[config.mk]
export PLATFORM = asap7
export DESIGN_NAME = host_write_buffer
export DESIGN_NICKNAME = d
export VERILOG_FILES = /design/src/rtl/host_write_buffer.sv
export SDC_FILE = /design/constraint.sdc
export NUM_CORES = 1
export LEC_CHECK = 0
export BUFFER_PORTS_ARGS = -buffer_cell BUFx2_ASAP7_75t_R
export CORE_ASPECT_RATIO = 2
export CORE_MARGIN = 2
export CORE_UTILIZATION = 35
export CORNER = TC
export CTS_BUF_LIST = BUFx4_ASAP7_75t_R
export DETAILED_ROUTE_END_ITERATION = 8
export PLACE_DENSITY = 0.6
export SLEW_MARGIN = 20
export SYNTH_ARGS = -nofsm -noshare
export SYNTH_HDL_FRONTEND = slang
export SYNTH_SLANG_ARGS = --single-unit
[constraint.sdc]
# times in ps, capacitances in fF
create_clock -name clk -period 1870 [get_ports clk]
set_input_delay 93.5 -clock clk [delete_from_list [all_inputs] [get_ports clk]]
set_output_delay 93.5 -clock clk [all_outputs]
set_load 0.5 [all_outputs]
[src/rtl/host_write_buffer.sv]
// Page-aggregating write FIFO: buffers host words and releases them to flash in page bursts.
// Optional macro HOST_WRITE_BUFFER_PARITY_EN adds per-entry even parity and a flash_parity output.
module host_write_buffer #(
   parameter int DATA_W     = 32,
   parameter int DEPTH      = 16,
   parameter int PAGE_WORDS = 8
) (
   input  logic                       clk,
   input  logic                       rst,
   input  logic                       wr_valid,
   input  logic [DATA_W-1:0]          wr_data,
   output logic                       wr_ready,
   input  logic                       flush,
   output logic                       flash_valid,
   output logic [DATA_W-1:0]          flash_data,
   output logic                       flash_last,
   input  logic                       flash_ready,
   output logic [$clog2(DEPTH):0]     count,
   output logic                       busy
`ifdef HOST_WRITE_BUFFER_PARITY_EN
   ,
   output logic                       flash_parity
`endif
);

   localparam int AW = $clog2(DEPTH);
   localparam int CW = AW + 1;
`ifdef HOST_WRITE_BUFFER_PARITY_EN
   localparam int EW = DATA_W + 1;
`else
   localparam int EW = DATA_W;
`endif

   typedef enum logic {IDLE, BURST} state_t;

   logic [EW-1:0] mem [DEPTH];
   logic [EW-1:0] wr_entry, head;
   logic [AW-1:0] wr_ptr, rd_ptr;
   logic [CW-1:0] cnt, burst_len, burst_len_nxt, beat, beat_nxt;
   state_t        state, state_nxt;
   logic          flush_pend, flush_pend_nxt;
   logic          wr_en, rd_en;

`ifdef HOST_WRITE_BUFFER_PARITY_EN
   assign wr_entry     = {^wr_data, wr_data};
   assign flash_parity = head[DATA_W];
`else
   assign wr_entry = wr_data;
`endif

   // Show-ahead head; memory is reset so the head reads zero out of reset.
   assign head        = mem[rd_ptr];
   assign flash_data  = head[DATA_W-1:0];
   assign count       = cnt;
   assign wr_ready    = (cnt < CW'(DEPTH));
   assign flash_valid = (state == BURST);
   assign flash_last  = flash_valid && (beat == burst_len - CW'(1));
   assign busy        = flash_valid || flush_pend;
   assign wr_en       = wr_valid && wr_ready;
   assign rd_en       = flash_valid && flash_ready;

   always_comb begin
      state_nxt     = state;
      burst_len_nxt = burst_len;
      beat_nxt      = beat;
      case (state)
         IDLE: begin
            if (cnt >= CW'(PAGE_WORDS) || (flush_pend && cnt != '0)) begin
               state_nxt     = BURST;
               burst_len_nxt = (cnt >= CW'(PAGE_WORDS)) ? CW'(PAGE_WORDS) : cnt;
               beat_nxt      = '0;
            end
         end
         BURST: begin
            if (rd_en) begin
               if (flash_last) state_nxt = IDLE;
               else            beat_nxt  = beat + CW'(1);
            end
         end
         default: state_nxt = IDLE;
      endcase
      // A new pulse wins over the clearing condition.
      flush_pend_nxt = flush || (flush_pend && !(state == IDLE && cnt == '0));
   end

   always_ff @(posedge clk or posedge rst) begin
      if (rst) begin
         state      <= IDLE;
         burst_len  <= '0;
         beat       <= '0;
         flush_pend <= 1'b0;
      end else begin
         state      <= state_nxt;
         burst_len  <= burst_len_nxt;
         beat       <= beat_nxt;
         flush_pend <= flush_pend_nxt;
      end
   end

   always_ff @(posedge clk or posedge rst) begin
      if (rst) begin
         wr_ptr <= '0;
         rd_ptr <= '0;
         cnt    <= '0;
      end else begin
         if (wr_en) wr_ptr <= wr_ptr + AW'(1);
         if (rd_en) rd_ptr <= rd_ptr + AW'(1);
         case ({wr_en, rd_en})
            2'b10:   cnt <= cnt + CW'(1);
            2'b01:   cnt <= cnt - CW'(1);
            default: cnt <= cnt;
         endcase
      end
   end

   always_ff @(posedge clk or posedge rst) begin
      if (rst) begin
         for (int i = 0; i < DEPTH; i++) mem[i] <= '0;
      end else if (wr_en) begin
         mem[wr_ptr] <= wr_entry;
      end
   end

endmodule

==> impl_metrics.yaml, run 1 <==
global_routing:
  grt_max_degree: 195
  grt_overflow: 0
  grt_pass1_wl_mm: 14.9
  grt_usage_pct: 7.87
  grt_pass1_vias: 25376
logic_synthesis:
  ys_ff_latch: 536
  syn_area_sq_um: 417
  yosysWarnings: 1
  yosys.cell_types.count: 33
  synth_cells: 2915
  postSynthAreaPerCell_sq_um: 0.143
  yosysSeqAreaShare_pct: 48.7
routing:
  viasPerCell: 7.40
  first_pass_iters: 4
  via_count: 28419
  ant_nets: 0
  wl_mm: 9.95
  drc: 0
  wire_per_inst_microns: 2.59
  drtIter0Drc: 650
critical_path:
  r2r-start: "count[4]$_DFFE_PP0P_"
  crit_path_top_delay_cell: "DFFASRHQNx1"
  crit_end: "flash_data[23]"
  cp.required_ps: 1777
  critical_path_class: "reg -> out"
  arrival_ps: 608
  crit_path_max_incr_delay_ps: 148
  cp-startpoint: "rd_ptr[2]$_DFFE_PP0P_"
  cp.depth: 6
  critPathMaxFanout: 43
  cp-end-kind: "primary output"
  critPathLaunchType: "register"
  path_buf_inv: 3
  r2r_cells: 7
  critPathTopFamily: "buffers and inverters"
  r2r_setup_slack_ps: 1357
  rr_endpoint: "mem[195]$_DFFE_PP0P_"
  path_cells: "INVx2 -> BUFx3 -> OR3x1 -> AND3x1 -> AO21x1 -> BUFx2"
placed_design:
  dp_hpwl_mm: 5.52
  gp_congestion: 0.547
  placed_area_sq_um: 440
  numPortBuffers: 77
sta:
  fin_crit_ps: 702
  rsz0062_at_grt: "no"
  max_clock_freq_mhz: 1430
  setup_viol: 0
  finalCritPeriodShare_pct: 37.5
  worst_hold_slack_ps: 10.3
  finalMaxSlewViolations: 0
  skew_ps: 8.92
  hold_violations: 0
  setup_tns_ps: 0
  worst_pin_slew_ps: 245
  relSlewSlack_pct: 23.5
clocking:
  ctsRootBufferMaster: "BUFx4"
  clk_path_buf_depth: 3
  cts.sinks: 536
  cts_buffers: 86
  clkLatencyLatePin_ps: 114
  cts.hold.buffers_added: 3
  cts_tree: "built"
  htree_levels: 3
  cts_resized: 0
  clk_pin_slew_ps: 19
  postCtsSetupRepairBufs: 0
outcome:
  status: "finished, final reports clean"
layout:
  multi_input_area_sq_um: 181
  nNetsFinal: 3450
  final_cell_mix: "NAND2x1 (683), OA21x2 (545), DFFASRHQNx1 (536), TIEHIx1 (536), INVx1 (251)"
  drive_gt1_share_pct: 32.3
  syn_to_final_growth_pct: 9.80
  fin_util_pct: 38.7
  ff_latch_area_sq_um: 203
  design_area_sq_um: 458
  n_fill_cell: 5703
  final_common_cell: "NAND2x1"
  diodes: 0
pwr:
  peakVddDrop_uv: 1620
  power_density_nw_per_um2: 3720
  p_leak_uw: 0.326
  p_total_uw: 1700
floorplan:
  die_y_microns: 52.8
  core-area_sq_um: 1180
  rows: 180
  ios: 78
  die_area_sq_um: 1500
  fp.dieW_microns: 28.4
  start_util_pct: 35.2
hold_path:
  hold_path_class: "in -> async"
flow_run:
  maxCapViolCount: 0
-- cells in the mapped netlist --
library cell / n / area share, %
FAx1: 2 / 0.098
DFFASRHQNx1: 536 / 49
BUFx4f: 1 / 0.028
NAND2x2: 6 / 0.21
AO31x2: 1 / 0.056
XNOR2x2: 10 / 0.38
BUFx6f: 22 / 0.77
INVx2: 1 / 0.014
OAI21x1: 38 / 1.1
OR4x1: 1 / 0.024
OA21x2: 545 / 13
OR5x1: 1 / 0.028
AND5x1: 1 / 0.028
OR3x1: 82 / 1.7
TIEHIx1: 1 / 0.010
AOI22x1: 1 / 0.035
AOI211x1: 1 / 0.042
OA211x2: 226 / 6.3
AND2x2: 7 / 0.15
NOR2x1: 8 / 0.17
INVx1: 255 / 2.7
AND3x1: 39 / 0.82
AO221x1: 4 / 0.14
XOR2x2: 3 / 0.12
AND4x1: 5 / 0.12
BUFx2: 186 / 3.3
BUFx12f: 2 / 0.13
OR2x2: 35 / 0.73
AND3x4: 1 / 0.049
BUFx3: 44 / 0.92
AO21x1: 165 / 3.5
NAND2x1: 683 / 14
AO22x1: 2 / 0.063
-- stage by stage --
| stage | worst slack (ps) | instances |
|---|---|---|
| floorplan | 278 | 3450 |
| global placement | 1303 | 3669 |
| detailed placement | 1304 | 3669 |
| CTS | 1172 | 3827 |
| global route | 1140 | 3838 |
| finish | 1168 | 3838 |
-- state kept, by name, indices dropped and copies added (netlist names) --
name and flops:
rd_ptr 4, wr_ptr 4, count 5, flash_valid 1
flush_pend 1, mem 512, burst_len 4, beat 5
-- worst reg2reg max path, stage delays in order (launching register included) --
cell and delay [ps]:
DFFASRHQNx1 91, NAND2x2 40, NOR2x1 20, AND2x2 45, BUFx3 82, NAND2x1 87
BUFx3 67, OA21x2 59
-- worst min path at each step --
stage                          from              endpoint  slack [ps]  cells past startpoint
6_report                        rst   mem[96]$_DFFE_PP0P_          10                      3
5_1_grt                 wr_data[15]  mem[143]$_DFFE_PP0P_          11                      2
4_1_cts                       flush  flush_pend$_DFF_PP0_         0.1                      4
3_5_place_dp   flush_pend$_DFF_PP0_  flush_pend$_DFF_PP0_          65                      1
3_3_place_gp   flush_pend$_DFF_PP0_  flush_pend$_DFF_PP0_          64                      1
2_1_floorplan  flush_pend$_DFF_PP0_  flush_pend$_DFF_PP0_          62                      1
-- logic make-up (layout without fill, tap and decap cells) --
family / after synthesis / count (layout) / synth area share [%]
compound gates: 983 / 983 / 24.5
other cells: 1 / 536 / 0.0105
xor+xnor: 13 / 13 / 0.500
buf+inv: 511 / 539 / 7.79
flops: 536 / 536 / 48.7
fa+ha+maj: 2 / 2 / 0.0979
simple gates: 869 / 869 / 18.4
-- final cells by class --
cell class,instances,area share (%)
tie cells,536,5.12
flip-flops and latches,536,44.4
clock inverters,25,0.328
well taps,360,2.29
clock buffers,130,2.90
inverters,256,2.47
multi-input cells,1867,39.6
repair buffers,128,2.91
-- power breakdown --
| group | internal, uW | switching, uW | leakage [uW] |
|---|---|---|---|
| clock | 126 | 127 | 0.0169 |
| sequential | 530 | 102 | 0.105 |
| combinational | 450 | 366 | 0.205 |
| total | 1110 | 596 | 0.326 |
-- routing by layer --
metal,vias to the layer above,wire length [microns],track usage (%)
M1,10112,-,-
M2,16760,3450,16.6
M3,1395,5430,17.9
M4,152,900,2.13
M5,0,169,1.32
M6,0,0,0
M7,-,0,0
Note: power is estimated with default switching activity, not from simulation.
==> run 2, diff against run 1 <==
Settings changed: ABC_AREA from default to 1.
Clock period 1870 ps to 670 ps, I/O delays scaled along.
==> impl_metrics.yaml, run 2 <==
floorplan:
  start_util_pct: 35.2
  fp.dieW_microns: 28.1
  ios: 78
  rows: 178
  die_y_microns: 52.3
  core-area_sq_um: 1160
  die_area_sq_um: 1470
global_routing:
  grt_pass1_vias: 25046
  grt_pass1_wl_mm: 14.9
  grt_usage_pct: 7.99
  grt_overflow: 0
  grt_max_degree: 153
logic_synthesis:
  synth_top_cell_area_share_pct: 49.8
  yosysSeqAreaShare_pct: 49.8
  synth_commonest_cells: "AO21x1 (883), NOR2x1 (577), DFFASRHQNx1 (536), AOI21x1 (132), BUFx2 (115)"
  syn_area_sq_um: 408
  synth.area.top_cells: "DFFASRHQNx1 (50%), AO21x1 (19%), NOR2x1 (12%)"
  ys_ff_latch: 536
  postSynthAreaPerCell_sq_um: 0.151
  yosysWarnings: 1
  synth_flop_cell: "DFFASRHQNx1"
  synth_most_common_cell: "AO21x1"
  synth_cells: 2708
  yosysTopAreaCell: "DFFASRHQNx1"
  async_reset_ff_share_pct: 100
  yosys.cell_types.count: 32
routing:
  drtIter0Drc: 641
  wl_m4_microns: 834
  wl_mm: 9.99
  m2Wirelength_mm: 3.65
  ant_nets: 0
  wire_per_inst_microns: 2.66
  drc: 0
  first_pass_iters: 4
  via_count: 27647
  route.m3.wl_mm: 5.31
  viasPerCell: 7.36
hold_path:
  hold_end: "mem[256]$_DFFE_PP0P_"
  holdCritStartpoint: "wr_data[0]"
  hold_path_class: "in -> reg"
  whs_path_depth: 5
layout:
  drive_gt1_share_pct: 14.3
  multi_input_area_sq_um: 173
  diodes: 0
  top_register: "mem"
  ff_latch_area_sq_um: 203
  design_area_sq_um: 449
  final_common_cell: "AO21x1"
  n_fill_cell: 5627
  largest_register_ffs: 512
  syn_to_final_growth_pct: 10.2
  final_cell_mix: "AO21x1 (883), NOR2x1 (577), DFFASRHQNx1 (536), TIEHIx1 (536), BUFx2 (225)"
  nNetsFinal: 3386
placed_design:
  dp_hpwl_mm: 5.47
  numPortBuffers: 77
  gp_congestion: 0.555
  placed_area_sq_um: 424
critical_path:
  r2r_setup_slack_ps: 225
  crit_path_max_incr_delay_ps: 90
  critPathLaunchType: "register"
  arrival_ps: 504
  path_common_cell: "AO21x1"
  rr_endpoint: "mem[258]$_DFFE_PP0P_"
  critical_path_class: "reg -> out"
  critPathMaxFanout: 90
  cp-end-kind: "primary output"
  r2r_cells: 7
  path_cells: "INVx4 -> BUFx6f -> AO21x1 -> AO21x1 -> AND3x1 -> NOR2x1 -> AO22x1 -> BUFx2"
  cp-startpoint: "rd_ptr[1]$_DFFE_PP0P_"
  critPathTopFamily: "buffers and inverters"
  r2r-start: "count[4]$_DFFE_PP0P_"
  cp.required_ps: 637
  path_buf_inv: 3
  crit_path_top_delay_cell: "INVx4"
pwr:
  power_density_nw_per_um2: 11800
  peakVddDrop_uv: 6280
  p_leak_uw: 0.261
  p_total_uw: 5290
sta:
  skew_ps: 7.23
  fin_crit_ps: 537
  finalCritPeriodShare_pct: 80.2
  worst_pin_slew_ps: 389
  relSlewSlack_pct: -21.6
  setup_viol: 0
  rsz0062_at_grt: "no"
  max_clock_freq_mhz: 1860
  finalMaxSlewViolations: 80
  setup_tns_ps: 0
  hold_violations: 0
clocking:
  cts.sinks: 536
  cts_buffers: 83
  ctsRootBufferMaster: "BUFx4"
  clk_pin_slew_ps: 19
  htree_levels: 3
  clk_path_buf_depth: 3
  clkLatencyLatePin_ps: 113
  cts_tree: "built"
flow_run:
  maxCapViolCount: 0
outcome:
  status: "finished with violations"
  violations: "slew limit"
-- run 2: cell families after synthesis --
kind of cell	after synthesis	synth area share [%]
buffers and inverters	289	7.64
XOR/XNOR	14	0.551
adder cells (fa/ha/maj)	2	0.100
AND/OR/NAND/NOR	773	16.9
other	1	0.0107
AO/OA/AOI/OAI	1093	25.0
flip-flops	536	49.8
-- run 2: report_power, final --
part	internal, uW	total (uW)	switching, uW
clock	337	676	339
sequential	1690	2070	387
combinational	1320	2540	1220
total	3340	5290	1950
-- run 2: worst max-delay path by stage --
stage | depth (start not counted) | end | slack, ps
global placement | 8 | flash_data[28] | 248
finish | 8 | flash_data[22] | 133
global route | 8 | flash_data[22] | 105
detailed placement | 8 | flash_data[20] | 252
CTS | 8 | flash_data[22] | 120
floorplan | 1 | beat[0]$_DFFE_PP0P_ | 146
-- run 2: worst reg2reg max path: stages (launching register included) --
cell,delay (ps)
DFFASRHQNx1,70
AND2x4,34
AND3x4,37
AND3x1,105
BUFx10,66
NOR2x1,81
AO21x1,27
BUFx2,20
-- run 2: timing repair --
| action | CTS | global route |
|---|---|---|
| endpoints found under the hold margin | 624 | 1 |
| setup buffers | 0 | 0 |
| hold buffers | 148 | 1 |
-- run 2: area by class of cell --
cell class,instances,area share (%)
tap,356,2.31
clock buffer,126,2.86
sequential,536,45.2
timing repair buffer,273,5.20
multi-input combinational,1882,38.6
clock inverter,12,0.162
tie,536,5.22
inverter,35,0.438
-- run 2: per-stage QoR --
| stage | hold slack (ps) | utilization, % | std cells | worst slack (ps) |
|---|---|---|---|---|
| 4_1_cts | 0.260 | 38.7 | 3750 | 120 |
| 3_3_place_gp | 51.9 | 36.6 | 3464 | 248 |
| 3_5_place_dp | 52.0 | 36.6 | 3464 | 252 |
| 2_1_floorplan | 29.8 | - | 3243 | 146 |
| 5_1_grt | 2.51 | 38.8 | 3756 | 105 |
| 6_report | 15.4 | 38.8 | 3756 | 133 |
-- run 2: per-layer routing --
metal,share of wire (%),up-vias,global-route usage [%]
M2,37,16125,17.6
M5,2.0,0,1.54
M4,8.4,170,1.65
M7,0,-,0
M6,0,0,0
M3,53,1440,17.8
M1,-,9912,-
==> run 3, diff against run 2 <==
Settings changed: PLACE_DENSITY 0.6 to 0.62.
Clock period 670 ps to 447 ps, I/O delays scaled along.
==> impl_metrics.yaml, run 3 (synthesized netlist as in run 2, its figures left out) <==
routing:
  viasPerCell: 7.48
  wire_per_inst_microns: 2.75
  first_pass_iters: 4
  drtIter0Drc: 665
  via_count: 28454
  drc: 0
  ant_nets: 0
  wl_mm: 10.5
pwr:
  swShare_pct: 37.0
  seqPwrFrac_pct: 37.9
  p_leak_uw: 0.271
  combPwrFrac_pct: 49.8
  switchingPower_uw: 3020
  clock_power_share_pct: 12.2
  p_total_uw: 8170
  internal-power_uw: 5140
  power_density_nw_per_um2: 17900
  peakVddDrop_uv: 7160
global_routing:
  grt_pass1_vias: 25281
  grt_pass1_wl_mm: 15.0
  grt_max_degree: 130
  grt_usage_pct: 8.01
  grt_overflow: 0
critical_path:
  r2r_setup_slack_ps: 73
  cp-startpoint: "rd_ptr[1]$_DFFE_PP0P_"
  rr_endpoint: "count[4]$_DFFE_PP0P_"
  critPathMaxFanout: 64
  arrival_ps: 409
  cp.required_ps: 425
  r2r_cells: 11
  critical_path_class: "reg -> out"
  r2r-start: "flash_valid$_DFF_PP0_"
  cp-end-kind: "primary output"
  critPathLaunchType: "register"
floorplan:
  die_area_sq_um: 1470
  start_util_pct: 35.2
  die_y_microns: 52.3
  fp.dieW_microns: 28.1
  rows: 178
  core-area_sq_um: 1160
  ios: 78
placed_design:
  gp_congestion: 0.544
  dp_hpwl_mm: 5.20
  placed_area_sq_um: 424
  numPortBuffers: 77
layout:
  nNetsFinal: 3438
  final_common_cell: "AO21x1"
  syn_to_final_growth_pct: 12.2
  design_area_sq_um: 458
  final_cell_mix: "AO21x1 (883), NOR2x1 (577), DFFASRHQNx1 (536), TIEHIx1 (536), BUFx2 (247)"
  largest_register_ffs: 512
  n_fill_cell: 5633
  drive_gt1_share_pct: 15.9
  diodes: 0
  fin_util_pct: 39.5
  top_register: "mem"
sta:
  rsz0062_at_grt: "yes"
  relSlewSlack_pct: 19.0
  hold_violations: 0
  skew_ps: 7.01
  fin_crit_ps: 431
  max_clock_freq_mhz: 2320
  setup_viol: 0
  worst_pin_slew_ps: 259
  setup_tns_ps: 0
  finalCritPeriodShare_pct: 96.4
  worst_hold_slack_ps: 13.4
  finalMaxSlewViolations: 0
clocking:
  clkLatencyLatePin_ps: 111
  clk_pin_slew_ps: 20
  clk_path_buf_depth: 3
  cts_tree: "built"
  ctsRootBufferMaster: "BUFx4"
  cts_buffers: 84
  cts.sinks: 536
  htree_levels: 3
outcome:
  status: "finished, final reports clean"
hold_path:
  hold_end: "mem[455]$_DFFE_PP0P_"
  whs_path_depth: 5
  holdCritStartpoint: "wr_data[7]"
  hold_path_class: "in -> reg"
flow_run:
  maxCapViolCount: 0
run 3: changes by cell type in the layout (fill, tap and decap cells not counted), sizes merged:
cell  before  now
INV       47   50
BUF      399  446
run 3: worst max path at each step:
stage                          end
3_5_place_dp         flash_data[2]
6_report            flash_data[31]
2_1_floorplan  beat[0]$_DFFE_PP0P_
5_1_grt             flash_data[31]
3_3_place_gp         flash_data[2]
4_1_cts              flash_data[2]
run 3: what timing repair did:
action / in CTS / in global routing
endpoints found under the setup margin: 32 / 32
pin swaps: 0 / 8
setup buffers: 4 / 4
hold buffers: 171 / 0
hold endpoints to repair: 873 / 0
gates cloned: 3 / 14
run 3: worst max-delay path, cell delays in order, from the launching register on:
cell and delay (ps):
DFFASRHQNx1 62, BUFx6f 26, BUFx6f 19, BUFx16f 29, AO21x1 35, AO21x1 26, NAND2x1 12, OA21x2 21
AO22x1 22, BUFx2 19
run 3: cell type report:
type / count / area [sq um] / share of cell area, %
Multi-Input combinational cell: 1882 / 174 / 37.9
Tie cell: 536 / 23.4 / 5.12
Clock buffer: 124 / 12.7 / 2.77
Timing Repair Buffer: 322 / 31.3 / 6.83
Clock inverter: 13 / 0.773 / 0.169
Inverter: 35 / 2.10 / 0.459
Timing Repair inverter: 2 / 0.204 / 0.0446
Sequential cell: 536 / 203 / 44.4
Tap cell: 356 / 10.4 / 2.27
run 3: layer usage:
metal  vias to the layer above  track usage (%)  part of all wire (%)  routed length, microns
M4                         159             1.69                    10                    1070
M2                       16413             17.8                    35                    3680
M5                           0             1.36                   1.8                     189
M3                        1868             17.8                    53                    5510
M6                           0                0                     0                       0
M1                       10014                -                     -                       -
M7                           -                0                     0                       0
run 3: power by group through the flow:
stage,combinational [uW],sequential (uW),clock (uW)
after CTS,3890,3090,1010
after global routing,4270,3140,1060
final,4070,3100,1000
after detailed placement,3730,3130,0
after global placement,3710,3130,0
after floorplan,3340,3070,0
run 3: through the flow:
| stage | cells | setup slack, ps |
|---|---|---|
| after global routing | 3806 | -9.22 |
| after floorplan | 3243 | 60.1 |
| after CTS | 3786 | -5.08 |
| after global placement | 3471 | 68.1 |
| final | 3806 | 16.1 |
| after detailed placement | 3471 | 67.1 |
